--- config.mk ---
export PLATFORM = ihp-sg13g2
export DESIGN_NAME = game_ctrl_fsm
export DESIGN_NICKNAME = d
export VERILOG_FILES = /design/src/rtl/game_ctrl_fsm.sv
export SDC_FILE = /design/constraint.sdc
export NUM_CORES = 1
export LEC_CHECK = 0
export ABC_AREA = 1
export BUFFER_PORTS_ARGS = -buffer_cell sg13g2_buf_2
export CAP_MARGIN = 20
export CORE_ASPECT_RATIO = 0.6
export CORE_MARGIN = 20
export CORE_UTILIZATION = 31
export DETAILED_ROUTE_END_ITERATION = 6
export RECOVER_POWER = 25
export SLEW_MARGIN = 20
export SYNTH_ARGS = -nofsm -noshare
export SYNTH_HDL_FRONTEND = slang
export SYNTH_SLANG_ARGS = --single-unit
export TNS_END_PERCENT = 5
--- constraint.sdc ---
create_clock -name i_clk -period 6.85 [get_ports i_clk]
set_input_delay 0.3425 -clock i_clk [delete_from_list [all_inputs] [get_ports i_clk]]
set_output_delay 0.3425 -clock i_clk [all_outputs]
set_load 0.1 [all_outputs]
--- src/rtl/game_ctrl_fsm.sv ---
// game_ctrl_fsm - top-level sequencer for the bomb-dismantlement game.
//
// Runs the game through an explicit state machine. It drives enables for
// the bomb matrix, code display, countdown timer and code input/verify
// blocks, and issues reset pulses to those blocks. It also holds the round
// counter and the LFSR code generator, detects start-button edges, and can
// re-arm itself after a win or loss.
//
// Ports
//   i_clk         system clock
//   i_rst_n       synchronous active-low reset
//   i_enable      master game switch (level)
//   i_start_btn   debounced start button (level)
//   i_fail        defuse failed, from timer/verify (level)
//   i_success     code correct, from verify (level)
//   o_random      code for the current round
//   o_bomb_en     bomb matrix display enable
//   o_show_en     code display enable
//   o_timer_en    countdown timer enable
//   o_input_en    code input/verify enable
//   o_sub_rst_n   sub-block reset, active-low
//   o_sub_rst_p   sub-block reset, active-high (complement of o_sub_rst_n)
//   o_round       rounds completed in this game
//   o_win         high in WIN
//   o_lose        high in LOSE
//
// state    | meaning
// ---------+---------------------------------------------------------------
// OFF      | game switched off, all enables low
// INIT     | sub-block reset held for RST_PULSE cycles, round cleared
// IDLE     | bomb shown, waiting for a start press
// SHOW     | code displayed for SHOW_CYCLES cycles
// ARM      | timer running, player entering the code
// WIN      | all rounds defused
// LOSE     | defuse failed
// SHUTDOWN | switch dropped, sub-block reset held for RST_PULSE, then OFF
//
// All outputs are registered from the next-state decode. Enables therefore
// change on the same edge as the state register.

module game_ctrl_fsm #(
   parameter int          RAND_W         = 5,
   parameter logic [15:0] LFSR_SEED      = 16'hACE1,
   parameter int          RST_PULSE      = 2,
   parameter int          SHOW_CYCLES    = 50000000,
   parameter int          ROUNDS         = 3,
   parameter bit          AUTO_RESTART   = 1'b1,
   parameter int          RESTART_CYCLES = 100000000
) (
   input  logic                            i_clk,
   input  logic                            i_rst_n,
   input  logic                            i_enable,
   input  logic                            i_start_btn,
   input  logic                            i_fail,
   input  logic                            i_success,
   output logic [RAND_W-1:0]               o_random,
   output logic                            o_bomb_en,
   output logic                            o_show_en,
   output logic                            o_timer_en,
   output logic                            o_input_en,
   output logic                            o_sub_rst_n,
   output logic                            o_sub_rst_p,
   output logic [$clog2(ROUNDS+1)-1:0]     o_round,
   output logic                            o_win,
   output logic                            o_lose
);

   localparam int RND_W   = $clog2(ROUNDS + 1);
   localparam int MAX_A   = (RST_PULSE > SHOW_CYCLES) ? RST_PULSE : SHOW_CYCLES;
   localparam int MAX_CNT = (MAX_A > RESTART_CYCLES) ? MAX_A : RESTART_CYCLES;
   localparam int CNT_W   = (MAX_CNT > 1) ? $clog2(MAX_CNT) : 1;

   // The counter is loaded with duration-1 and the state exits on the
   // cycle it reads zero, so each timed state lasts exactly its duration.
   localparam logic [CNT_W-1:0] LD_RST     = CNT_W'(RST_PULSE - 1);
   localparam logic [CNT_W-1:0] LD_SHOW    = CNT_W'(SHOW_CYCLES - 1);
   localparam logic [CNT_W-1:0] LD_RESTART = CNT_W'(RESTART_CYCLES - 1);
   localparam logic [RND_W-1:0] ROUNDS_L   = RND_W'(ROUNDS);

   typedef enum logic [2:0] {
      S_OFF,
      S_INIT,
      S_IDLE,
      S_SHOW,
      S_ARM,
      S_WIN,
      S_LOSE,
      S_SHUTDOWN
   } state_t;

   state_t            r_state;
   state_t            w_next;
   logic [CNT_W-1:0]  r_cnt;
   logic [CNT_W-1:0]  w_cnt_next;
   logic              w_cnt_done;
   logic [15:0]       r_lfsr;
   logic [15:0]       w_lfsr_next;
   logic              r_start_q;
   logic              w_start_rise;
   logic [RAND_W-1:0] r_random;
   logic [RAND_W-1:0] w_random_next;
   logic [RND_W-1:0]  r_round;
   logic [RND_W-1:0]  w_round_next;
   logic [RND_W-1:0]  w_round_inc;
   logic              w_arm_pulse;

   logic              r_bomb_en;
   logic              r_show_en;
   logic              r_timer_en;
   logic              r_input_en;
   logic              r_sub_rst_n;
   logic              r_win;
   logic              r_lose;

   assign w_start_rise = i_start_btn & ~r_start_q;
   assign w_cnt_done   = (r_cnt == '0);
   assign w_round_inc  = r_round + RND_W'(1);

   // Galois LFSR, x^16 + x^14 + x^13 + x^11.
   assign w_lfsr_next = r_lfsr[0] ? ({1'b0, r_lfsr[15:1]} ^ 16'hB400)
                                  :  {1'b0, r_lfsr[15:1]};

   always_comb begin
      w_next        = r_state;
      w_cnt_next    = w_cnt_done ? r_cnt : r_cnt - CNT_W'(1);
      w_random_next = r_random;
      w_round_next  = r_round;
      w_arm_pulse   = 1'b0;

      case (r_state)
         S_OFF: begin
            if (i_enable) w_next = S_INIT;
         end
         S_INIT: begin
            if (w_cnt_done) w_next = S_IDLE;
         end
         S_IDLE: begin
            if (w_start_rise) begin
               w_next        = S_SHOW;
               w_random_next = r_lfsr[RAND_W-1:0];
            end
         end
         S_SHOW: begin
            if (w_cnt_done) w_next = S_ARM;
         end
         S_ARM: begin
            if (i_fail) begin
               w_next = S_LOSE;
            end else if (i_success) begin
               w_round_next = w_round_inc;
               if (w_round_inc == ROUNDS_L) begin
                  w_next = S_WIN;
               end else begin
                  w_next        = S_SHOW;
                  w_random_next = r_lfsr[RAND_W-1:0];
                  w_arm_pulse   = 1'b1;
               end
            end
         end
         S_WIN, S_LOSE: begin
            if (AUTO_RESTART) begin
               if (w_cnt_done) w_next = S_INIT;
            end else begin
               if (w_start_rise) w_next = S_INIT;
            end
         end
         S_SHUTDOWN: begin
            if (w_cnt_done) w_next = S_OFF;
         end
         default: w_next = S_OFF;
      endcase

      // Dropping the master switch overrides any transition in flight.
      if (!i_enable && (r_state != S_OFF) && (r_state != S_SHUTDOWN)) begin
         w_next        = S_SHUTDOWN;
         w_random_next = r_random;
         w_round_next  = r_round;
         w_arm_pulse   = 1'b0;
      end

      if (w_next != r_state) begin
         case (w_next)
            S_INIT: begin
               w_cnt_next   = LD_RST;
               w_round_next = '0;
            end
            S_SHUTDOWN:   w_cnt_next = LD_RST;
            S_SHOW:       w_cnt_next = LD_SHOW;
            S_WIN,S_LOSE: w_cnt_next = LD_RESTART;
            default:      w_cnt_next = '0;
         endcase
      end
   end

   always_ff @(posedge i_clk) begin
      if (!i_rst_n) begin
         r_state     <= S_OFF;
         r_cnt       <= '0;
         r_lfsr      <= LFSR_SEED;
         r_start_q   <= 1'b0;
         r_random    <= '0;
         r_round     <= '0;
         r_bomb_en   <= 1'b0;
         r_show_en   <= 1'b0;
         r_timer_en  <= 1'b0;
         r_input_en  <= 1'b0;
         r_sub_rst_n <= 1'b1;
         r_win       <= 1'b0;
         r_lose      <= 1'b0;
      end else begin
         r_state     <= w_next;
         r_cnt       <= w_cnt_next;
         r_start_q   <= i_start_btn;
         r_random    <= w_random_next;
         r_round     <= w_round_next;
         if (i_enable) r_lfsr <= w_lfsr_next;
         r_bomb_en   <= (w_next == S_IDLE) || (w_next == S_SHOW) || (w_next == S_ARM);
         r_show_en   <= (w_next == S_SHOW);
         r_timer_en  <= (w_next == S_ARM);
         r_input_en  <= (w_next == S_ARM);
         // ARM->SHOW issues a one-cycle reset to clear timer and input blocks.
         r_sub_rst_n <= !((w_next == S_INIT) || (w_next == S_SHUTDOWN) || w_arm_pulse);
         r_win       <= (w_next == S_WIN);
         r_lose      <= (w_next == S_LOSE);
      end
   end

   assign o_random    = r_random;
   assign o_round     = r_round;
   assign o_bomb_en   = r_bomb_en;
   assign o_show_en   = r_show_en;
   assign o_timer_en  = r_timer_en;
   assign o_input_en  = r_input_en;
   assign o_sub_rst_n = r_sub_rst_n;
   assign o_sub_rst_p = ~r_sub_rst_n;
   assign o_win       = r_win;
   assign o_lose      = r_lose;

endmodule

# --- After elaboration in Yosys (flattened, before gate mapping) ---
# Cells that the tools add are included.
totals:
  regBits: 60
  output_inout_bits: 15
  elab_cells: 88
op_classes:
  addsub: 2
  n_eq_ne: 22
  muxes: 31
  n_bitwise: 5
  n_reduce_logical: 16
op_table:
  columns: ["operator", "n"]
  rows:
  - ["case mux 27 bit (3 select lines)", 1]
  - ["2-to-1 mux 27 bit", 2]
  - ["2-to-1 mux 3 bit", 10]
  - ["zero test 27 bit", 1]
  - ["subtractor 27 x 1 -> 27 bit, second input constant", 1]
  - ["== test 3 bit, second input constant", 8]
  - ["case mux 3 bit (7 select lines)", 1]
  - ["2-to-1 mux 5 bit", 4]
  - ["2-to-1 mux 16 bit", 1]
  - ["== test 3 x 2 -> 1 bit, second input constant", 4]
  - ["2-to-1 mux 2 bit", 6]
  - ["case mux 5 bit (2 select lines)", 1]
  - ["!= test 2 bit, second input constant", 4]
  - ["== test 3 x 1 -> 1 bit, second input constant", 2]
  - ["AND reduction 6 bit", 1]
  - ["OR reduction 2 bit", 3]
  - ["2-to-1 mux 1 bit", 5]
  - ["logical OR 1 bit", 4]
  - ["NOT 3 -> 4 bit", 1]
  - ["zero test 3 bit", 1]
  - ["!= test 3 bit", 1]
  - ["!= test 3 bit, second input constant", 1]
  - ["NOT 1 bit", 3]
  - ["nonzero test 3 bit", 1]
  - ["other kinds (7)", 9]

# --- Logic depth before layout (Yosys ltp) ---
# Gate-level depths: netlist of the first run.
logic_depth:
  word_depth: 11
  depth_mapped: 18
  depth_no_buf: 16

# --- Worst setup path after synthesis of the first run ---
# No wires, ideal clock.
synth_path:
  kind: "flip-flop to flip-flop"
  startpoint: "register r_cnt[0]"
  endpoint: "register r_cnt[4]"
  setup_time_ps: 118
  arrival_ps: 2024
  required_time_ps: 6732
  slack_ps: 4708
  path_stages_with_launch: 18
  period_less_slack_ps: 2142
  cell_sequence: "dfrbpq_1 -> nor2_2 -> nand3_1 -> nor3_2 -> nand3_1 -> nor3_2 -> nand3_1 -> nand2_1 -> nand3_1 -> nand2_1 -> nand2_1 -> nand3_1 -> buf_4 -> nand3_1 -> nand2_2 -> buf_8 -> nor2b_2 -> nor2b_2"
synth_via:
  elab_chain_len: 8
synth_rtl:
  columns: ["item", "line_no", "text"]
  rows:
  - ["start: declaration", "93", "logic [CNT_W-1:0] r_cnt;"]
  - ["start signal: assignment", "212", "r_cnt <= w_cnt_next;"]
  - ["zero test 27 bit", "116", "assign w_cnt_done = (r_cnt == '0);"]
  - ["2-to-1 mux 3 bit, on equally long branches", null, null]
  - ["case mux 3 bit (7 select lines)", "130", "case (r_state)"]
  - ["2-to-1 mux 3 bit", "174", "if (!i_enable && (r_state != S_OFF) && (r_state != S_SHUTDOWN)) begin"]
  - ["== test 3 x 1 -> 1 bit / == test 3 bit (equally long branches)", "182", "case (w_next)"]
  - ["OR reduction 2 bit, on equally long branches", null, null]
  - ["case mux 27 bit (3 select lines)", "182", null]
  - ["2-to-1 mux 27 bit", "181", "if (w_next != r_state) begin"]
# Several ways; a longest one is shown, not always the timed one. The select of a mux whose other input is x is not followed.
# A chain may end at the register's enable or synchronous reset.

# --- Worst setup path after layout of the first run ---
layout_path:
  startpoint: "register r_cnt[0]"
  endpoint: "register r_cnt[21]"
# The elaborated chain is that of the path after synthesis.

==> results.cfg, run 1 <==
[status]
failed_checks = fanout limit
status = complete, but fails checks

[logic_synthesis]
synth-seq-cells = 60
synth_top_area_share_pct = 51.7
synth_area_leaders = dfrbpq_1 52%, a21oi_1 6.1%, nand2_1 5.5%, o21ai_1 5.1%, inv_1 4.6%
synthCells = 375
yosysWarnings = 1
synth.cell_area_sq_mm = 0.00569
synth_area_leader_cell = dfrbpq_1
ys_seq_area_share_pct = 51.7
syn_avg_cell_area_sq_um = 15.2
ys_types = 29
synth_comb_area_leader = simple AND/OR/NAND/NOR gates
synth_xor_area_share_pct = 3.32
synth_compound_area_share_pct = 12.6
muxShareOfSynthArea_pct = 0
yosys.area_share.simple_pct = 25.3

[timing]
setup_tns_ns = 0
final-max-slew-violation-count = 0
fmax_mhz = 316
fin_crit_sh_pct = 46.2
max-slew-margin-rel_pct = 83.1
final-hold-violation-count = 0
fin_skew_ns = 0.00733
worst_slew_pin_slew_ns = 0.424
fanout_violations = 1
fin_crit_ns = 3.16
rsz0062_at_grt = false
setup_violations = 0

[critical_path]
worstPathRequired_ns = 7.02
worstPathCellList = nor2_2 > nand3_1 > nor3_2 > nand3_1 > nor3_2 > nand3_1 > inv_2 > nand2_1 > nand2_1 > nand2_1 > nand2_1 > nand3_1 > nand2_2 > buf_1 > nor2b_2 > nor2b_2
worst_path_max_delay_cell = nand3_1
cp_max_fo = 7
r2r-end = r_cnt[21]
critical_path_class = reg2reg
cp_data_arrival_time_ns = 3.34
cp-start-kind = register
ff2ff_setup_slack_ns = 3.69
worstSetupEndpointType = register
ff2ff_path_depth = 16
max_stage_delay_ns = 0.33
regToRegStartpoint = r_cnt[0]

[final_layout]
diodes = 0
final_cell_mix = 60 x dfrbpq_1, 60 x tiehi, 52 x inv_1, 43 x nand2_1, 38 x a21oi_1
n_fill_cell = 1127
fin_util_pct = 39.7
regArea_sq_mm = 0.00294
fin_nets = 483
area_delta_synth_final_pct = 24.2
drive_gt1_share_pct = 13.8
multi_input_area_sq_mm = 0.00234

[routing]
wl_metal3_microns = 4750
vias = 2540
routedLengthmetal2_microns = 4840
ant_nets = 0
route.metal4.wl_microns = 120
drt_iter0_markers = 135
viasPerCell = 5.30
wl_per_cell_microns = 20.3
first_pass_iters = 4
wl_microns = 9710
drc_errors = 0
top_layer = Metal4

[floorplan]
ios = 21
die_h_microns = 145
die_w_microns = 215
taps = 0
dieArea_sq_mm = 0.0311
initial_core_util_pct = 32.0
rows = 27
coreArea_sq_mm = 0.0178

[cts]
htree_levels = 4
clock_latency_ns = 0.30
cts_tree = built
cts_setup_buffers = 0
cts.clk_slew.worst_paths_ns = 0.03
clkSinkCount = 60
numCtsBuffers = 17
cts_hold_buf = 0
clock_path_buffers = 2
cts_resized = 0
cts-root-buf = buf_8

[min_path]
worstHoldPathType = in2reg
hold_end = r_start_q
holdCritStartpoint = i_start_btn
whs_path_depth = 3

[placed_design]
detailed_place_hpwl_microns = 7360
place.gp.congestion = 0.468
portBuffers = 20

[grt]
antenna_found_initial = 0
grt_usage_pct = 4.49
grt_pass1_vias = 2700
grt_max_degree = 17
grt_first_pass_wirelength_microns = 16000
grt_overflow = 0

[power_and_ir_drop]
vdd_ir_drop_max_uv = 3780
leakage_nw = 706
power_density_mw_per_mm2 = 227

[run]
drv_cap = 0
==> metrics by stage <==
stage | worst slack, ns | total power, mW | instances | instance area [sq um] | hold WS [ns]
after floorplan | 4.71 | 1.03 | 434 | 6120 | 0.271
after global placement | 3.77 | 1.11 | 458 | 6300 | 0.279
after detailed placement | 3.76 | 1.12 | 458 | 6300 | 0.289
after CTS | 3.69 | 1.62 | 479 | 7070 | 0.191
after global routing | 3.34 | 1.69 | 479 | 7070 | 0.197
final | 3.69 | 1.61 | 479 | 7070 | 0.201
==> registers in the layout, summed over array words and instances (netlist names) <==
name,flops
o_lose,1
o_show_en,1
o_win,1
o_random,5
r_state,3
o_input_en,1
o_round,2
r_lfsr,16
o_bomb_en,1
o_sub_rst_n,1
r_cnt,27
r_start_q,1
==> per-layer routing <==
layer | vias up | track usage (%)
Metal1 | 1403 | -
Metal4 | 0 | 0
Metal3 | 27 | 8.30
Metal2 | 1110 | 9.75
Metal5 | - | 0
==> area by class of cell <==
class | count | share of cell area (%)
flip-flops and latches | 60 | 41.6
multi-input cells | 251 | 33.2
clock buffers | 17 | 10.6
tie cells | 60 | 6.16
inverters | 52 | 4.11
repair buffers | 35 | 4.03
clock inverters | 4 | 0.308
==> power by group <==
| part | internal [mW] | switching, mW | total, mW |
|---|---|---|---|
| sequential | 0.595 | 0.0358 | 0.631 |
| combinational | 0.149 | 0.340 | 0.489 |
| clock | 0.351 | 0.136 | 0.487 |
| total | 1.09 | 0.512 | 1.61 |
==> how the worst max path moves through the flow <==
stage / from / slack [ns] / endpoint
2_1_floorplan: r_cnt[0] / 4.71 / r_cnt[4]
3_3_place_gp: r_cnt[0] / 3.77 / r_cnt[21]
3_5_place_dp: r_cnt[0] / 3.76 / r_cnt[21]
4_1_cts: r_cnt[0] / 3.69 / r_cnt[21]
5_1_grt: r_cnt[0] / 3.34 / r_cnt[2]
6_report: r_cnt[0] / 3.69 / r_cnt[21]
==> worst max-delay path: cells and delay by family, from the launching register on <==
family,cells,cell delay (ns)
flops,1,0.20
buf+inv,2,0.35
simple gates,14,2.49
==> cell families (layout without fill, tap and decap cells) <==
logic type,Yosys count,count (layout)
AO/OA/AOI/OAI,76,76
XOR/XNOR,13,13
buffers and inverters,63,108
flip-flops,60,60
other,1,60
AND/OR/NAND/NOR,162,162
==> cell usage after synthesis, drive strengths merged <==
cell,count
nor4,3
a21o,3
and2,3
nand3,17
nand3b,1
inv,52
nand2,46
dfrbpq,60
nand4,2
nor3,20
xnor2,11
nor2,34
tiehi,1
xor2,2
a221oi,1
o21ai,32
a21oi,40
buf,11
nor2b,28
nand2b,8
(Power assumes the default switching activity.)
==> run 2: changes to the inputs <==
==> constraint.sdc (replaced) <==
create_clock -name i_clk -period 2.6 [get_ports i_clk]
set_input_delay 0.13 -clock i_clk [delete_from_list [all_inputs] [get_ports i_clk]]
set_output_delay 0.13 -clock i_clk [all_outputs]
set_load 0.1 [all_outputs]
==> results.cfg, run 2 (synthesis gave the netlist of run 1 again) <==
[cts]
cts.clk_slew.worst_paths_ns = 0.03
cts_tree = built
clock_path_buffers = 2
clkSinkCount = 60
htree_levels = 4
clock_latency_ns = 0.30
cts-root-buf = buf_8
numCtsBuffers = 17

[final_layout]
fin_util_pct = 40.1
diodes = 0
final_cell_mix = 60 x dfrbpq_1, 60 x tiehi, 52 x inv_1, 43 x nand2_1, 38 x a21oi_1
area_delta_synth_final_pct = 25.4
final_area_sq_mm = 0.00713
drive_gt1_share_pct = 13.6
largest_reg_flops = 27
fin_cells = 487
fin_nets = 491
largest-register = r_cnt

[timing]
fmax_mhz = 421
fin_crit_sh_pct = 91.3
worst_slack_ns = 0.226
final-hold-violation-count = 0
fin_hold_ws_ns = 0.105
worst_slew_pin_slew_ns = 0.417
setup_tns_ns = 0
fin_crit_ns = 2.37
setup_violations = 0
fin_skew_ns = 0.00977
final-max-slew-violation-count = 0
fanout_violations = 1
max-slew-margin-rel_pct = 83.4

[floorplan]
rows = 27
dieArea_sq_mm = 0.0311
die_w_microns = 215
die_h_microns = 145
coreArea_sq_mm = 0.0178
initial_core_util_pct = 32.0
taps = 0
ios = 21

[status]
failed_checks = fanout limit
status = complete, but fails checks

[routing]
wl_per_cell_microns = 19.7
wl_metal3_microns = 4810
wl_microns = 9610
routedLengthmetal2_microns = 4750
drc_errors = 0
viasPerCell = 5.13
ant_nets = 0
vias = 2496
first_pass_iters = 4
drt_iter0_markers = 128
route.metal4.wl_microns = 49

[power_and_ir_drop]
power_density_mw_per_mm2 = 594
leakage_nw = 708
power_mw = 4.23
vdd_ir_drop_max_uv = 8690

[min_path]
worstHoldPathType = in2reg

[grt]
grt_max_degree = 17
grt_usage_pct = 4.51
grt_first_pass_wirelength_microns = 16000
grt_overflow = 0
antenna_found_initial = 0
grt_pass1_vias = 2708

[run]
drv_cap = 0

[critical_path]
cp_data_arrival_time_ns = 2.51
cp_max_fo = 8
worstSetupEndpointType = register
critical_path_class = reg2reg
cp-start-kind = register
ff2ff_setup_slack_ns = 0.23
worstPathRequired_ns = 2.74

[placed_design]
post-place-cells = 463
detailed_place_hpwl_microns = 7510
portBuffers = 20
dpl_cell_area_sq_mm = 0.00634
place.gp.congestion = 0.470
dpl_worst_slack_ns = 0.214
## run 2: final timing paths
path,from,depth (start not counted),endpoint
setup / recovery,r_cnt[0],16,r_cnt[0]
hold / removal,i_rst_n,3,r_lfsr[3]
setup reg to reg,r_cnt[0],16,r_cnt[0]
hold reg to reg,r_lfsr[15],2,r_lfsr[14]
## run 2: power by group
group	total, mW	switching [mW]	internal [mW]
registers	1.66	0.0930	1.57
clock network	1.27	0.346	0.923
logic	1.30	0.897	0.407
total	4.23	1.34	2.90
## run 2: timing repair
item | in CTS | in global routing
hold buffers | 1 | 0
resized for setup | 0 | 0
setup buffers | 0 | 2
endpoints found under the hold margin | 1 | 0
setup endpoints to repair | 0 | 18
## run 2: routing by layer
layer | part of all wire (%) | up-vias | global-route usage (%)
Metal5 | 0 | - | 0
Metal4 | 0.51 | 0 | 0
Metal3 | 50 | 20 | 8.58
Metal2 | 49 | 1061 | 9.49
Metal1 | - | 1415 | -
## run 2: area by class of cell
| class | instances | area [sq um] |
|---|---|---|
| multi-input cells | 251 | 2340 |
| inverters | 52 | 290 |
| flip-flops and latches | 60 | 2940 |
| clock inverters | 4 | 21.8 |
| repair buffers | 43 | 352 |
| tie cells | 60 | 435 |
| fillers | 1101 | 10700 |
| clock buffers | 17 | 749 |
## run 2: worst max-delay path: stages (launching register included)
cell and delay, ns:
dfrbpq_1 0.20, nor2_2 0.11, nand3_1 0.15, nor3_2 0.11, nand3_1 0.14, nor3_2 0.18
nand3_1 0.16, buf_1 0.12, inv_2 0.06, nand2_1 0.09, nand3_1 0.08, nand2_1 0.07
nand3_1 0.11, inv_2 0.10, a21oi_2 0.15, inv_1 0.20, nor2_1 0.16
==> run 3: changes to the inputs <==
==> constraint.sdc (replaced) <==
create_clock -name i_clk -period 2.1 [get_ports i_clk]
set_input_delay 0.105 -clock i_clk [delete_from_list [all_inputs] [get_ports i_clk]]
set_output_delay 0.105 -clock i_clk [all_outputs]
set_load 0.1 [all_outputs]
==> results.cfg, run 3 (synthesis gave the netlist of run 1 again) <==
[status]
status = complete, but fails checks
failed_checks = fanout limit

[final_layout]
largest-register = r_cnt
fin_nets = 507
final_common_cell = tiehi
n_fill_cell = 1092
diodes = 0
drive_gt1_share_pct = 17.7
final_area_sq_mm = 0.00740
final_cell_mix = 60 x tiehi, 58 x dfrbpq_1, 50 x inv_1, 38 x nand2_1, 37 x a21oi_1
area_delta_synth_final_pct = 30.2
fin_cells = 503
largest_reg_flops = 27

[placed_design]
portBuffers = 20
place.gp.congestion = 0.465
post-place-cells = 467
dpl_cell_area_sq_mm = 0.00639
detailed_place_hpwl_microns = 7510

[power_and_ir_drop]
leakage_nw = 695
vdd_ir_drop_max_uv = 30300
swShare_pct = 31.6
pwr-share-clk_pct = 28.7
power_frac_seq_pct = 37.4
power_mw = 5.51
power.internal_mw = 3.77
p_comb_share_pct = 33.9
power_density_mw_per_mm2 = 744
power_switching_mw = 1.74

[cts]
cts_tree = built
clock_path_buffers = 2
clock_latency_ns = 0.29
clkSinkCount = 60
numCtsBuffers = 17
htree_levels = 4
cts-root-buf = buf_8
cts.clk_slew.worst_paths_ns = 0.03

[routing]
drt_iter0_markers = 152
vias = 2637
drc_errors = 0
wl_microns = 9980
wl_per_cell_microns = 19.8
first_pass_iters = 4
ant_nets = 0
viasPerCell = 5.24

[critical_path]
cp_max_fo = 8
worstSetupEndpointType = register
critical_path_class = reg2reg
cp-start-kind = register
ff2ff_setup_slack_ns = 0.04
cp_data_arrival_time_ns = 2.24
worstPathRequired_ns = 2.27

[timing]
rsz0062_at_grt = true
fin_crit_ns = 2.06
final-max-slew-violation-count = 0
final-hold-violation-count = 0
fmax_mhz = 485
setup_tns_ns = 0
fin_crit_sh_pct = 98.2
fin_skew_ns = 0.00587
fanout_violations = 1
setup_violations = 0
worst_slew_pin_slew_ns = 0.313
max-slew-margin-rel_pct = 87.5

[grt]
grt_overflow = 0
antenna_found_initial = 0
grt_usage_pct = 4.61
grt_max_degree = 17
grt_first_pass_wirelength_microns = 16400
grt_pass1_vias = 2754

[floorplan]
die_h_microns = 145
ios = 21
initial_core_util_pct = 32.0
taps = 0
rows = 27
coreArea_sq_mm = 0.0178
dieArea_sq_mm = 0.0311
die_w_microns = 215

[run]
drv_cap = 0

[min_path]
worstHoldPathType = in2reg
[run 3: area by class of cell]
class | count | area (sq um) | area share, %
Clock inverter | 4 | 21.8 | 0.294
Multi-Input combinational cell | 251 | 2380 | 32.1
Inverter | 52 | 316 | 4.26
Sequential cell | 60 | 2940 | 39.7
Timing Repair Buffer | 59 | 564 | 7.62
Clock buffer | 17 | 749 | 10.1
Tie cell | 60 | 435 | 5.88
[run 3: routing by layer]
layer / vias up / wire length [microns] / track usage (%)
Metal3: 53 / 4920 / 8.72
Metal4: 0 / 221 / 0.0563
Metal1: 1458 / - / -
Metal2: 1126 / 4840 / 9.72
Metal5: - / 0 / 0
[run 3: critical path: stages (launching register included)]
cell,delay (ns)
dfrbpq_2,0.19
nor2_2,0.08
nand3_1,0.13
nor3_2,0.13
nand3_1,0.15
nor3_2,0.13
nand3_1,0.10
buf_2,0.13
nand2_2,0.04
nand3_1,0.15
nand2_1,0.07
nand2_1,0.05
nand3_1,0.04
buf_4,0.12
inv_8,0.04
a21oi_2,0.16
buf_8,0.13
nor2b_2,0.10
[run 3: final timing paths]
| check | startpoint | to | depth (start not counted) |
|---|---|---|---|
| worst max-delay path | r_cnt[0] | r_cnt[23] | 17 |
| worst min-delay path | i_rst_n | r_lfsr[2] | 3 |
| worst max register to register | r_cnt[0] | r_cnt[23] | 17 |
| worst min register to register | r_lfsr[9] | r_lfsr[9] | 2 |
[run 3: what timing repair did]
item | in CTS | in global routing
endpoints found under the hold margin | 1 | 0
setup endpoints to repair | 28 | 34
setup buffers | 2 | 12
hold buffers | 1 | 0
pin swaps | 2 | 10
cloned | 0 | 0
resized for setup | 6 | 22
[run 3: metrics by stage]
| step | setup WS, ns | util (%) | hold slack (ns) |
|---|---|---|---|
| CTS | 0.00632 | 40.6 | 0.00125 |
| floorplan | -0.0415 | - | 0.184 |
| finish | 0.0380 | 41.6 | 0.0180 |
| detailed placement | -0.0794 | 35.9 | 0.260 |
| global placement | 0.0560 | 35.9 | 0.260 |
| global route | -0.136 | 41.6 | 0.0104 |
[run 3: power by group through the flow]
stage                     logic (mW)  clock network (mW)  registers [mW]
final                           1.87                1.58            2.06
after global routing            2.05                1.66            2.08
after CTS                       1.77                1.61            2.06
after detailed placement        1.68                   0            2.07
after global placement          1.65                   0            2.07
after floorplan                 1.06                   0            2.29
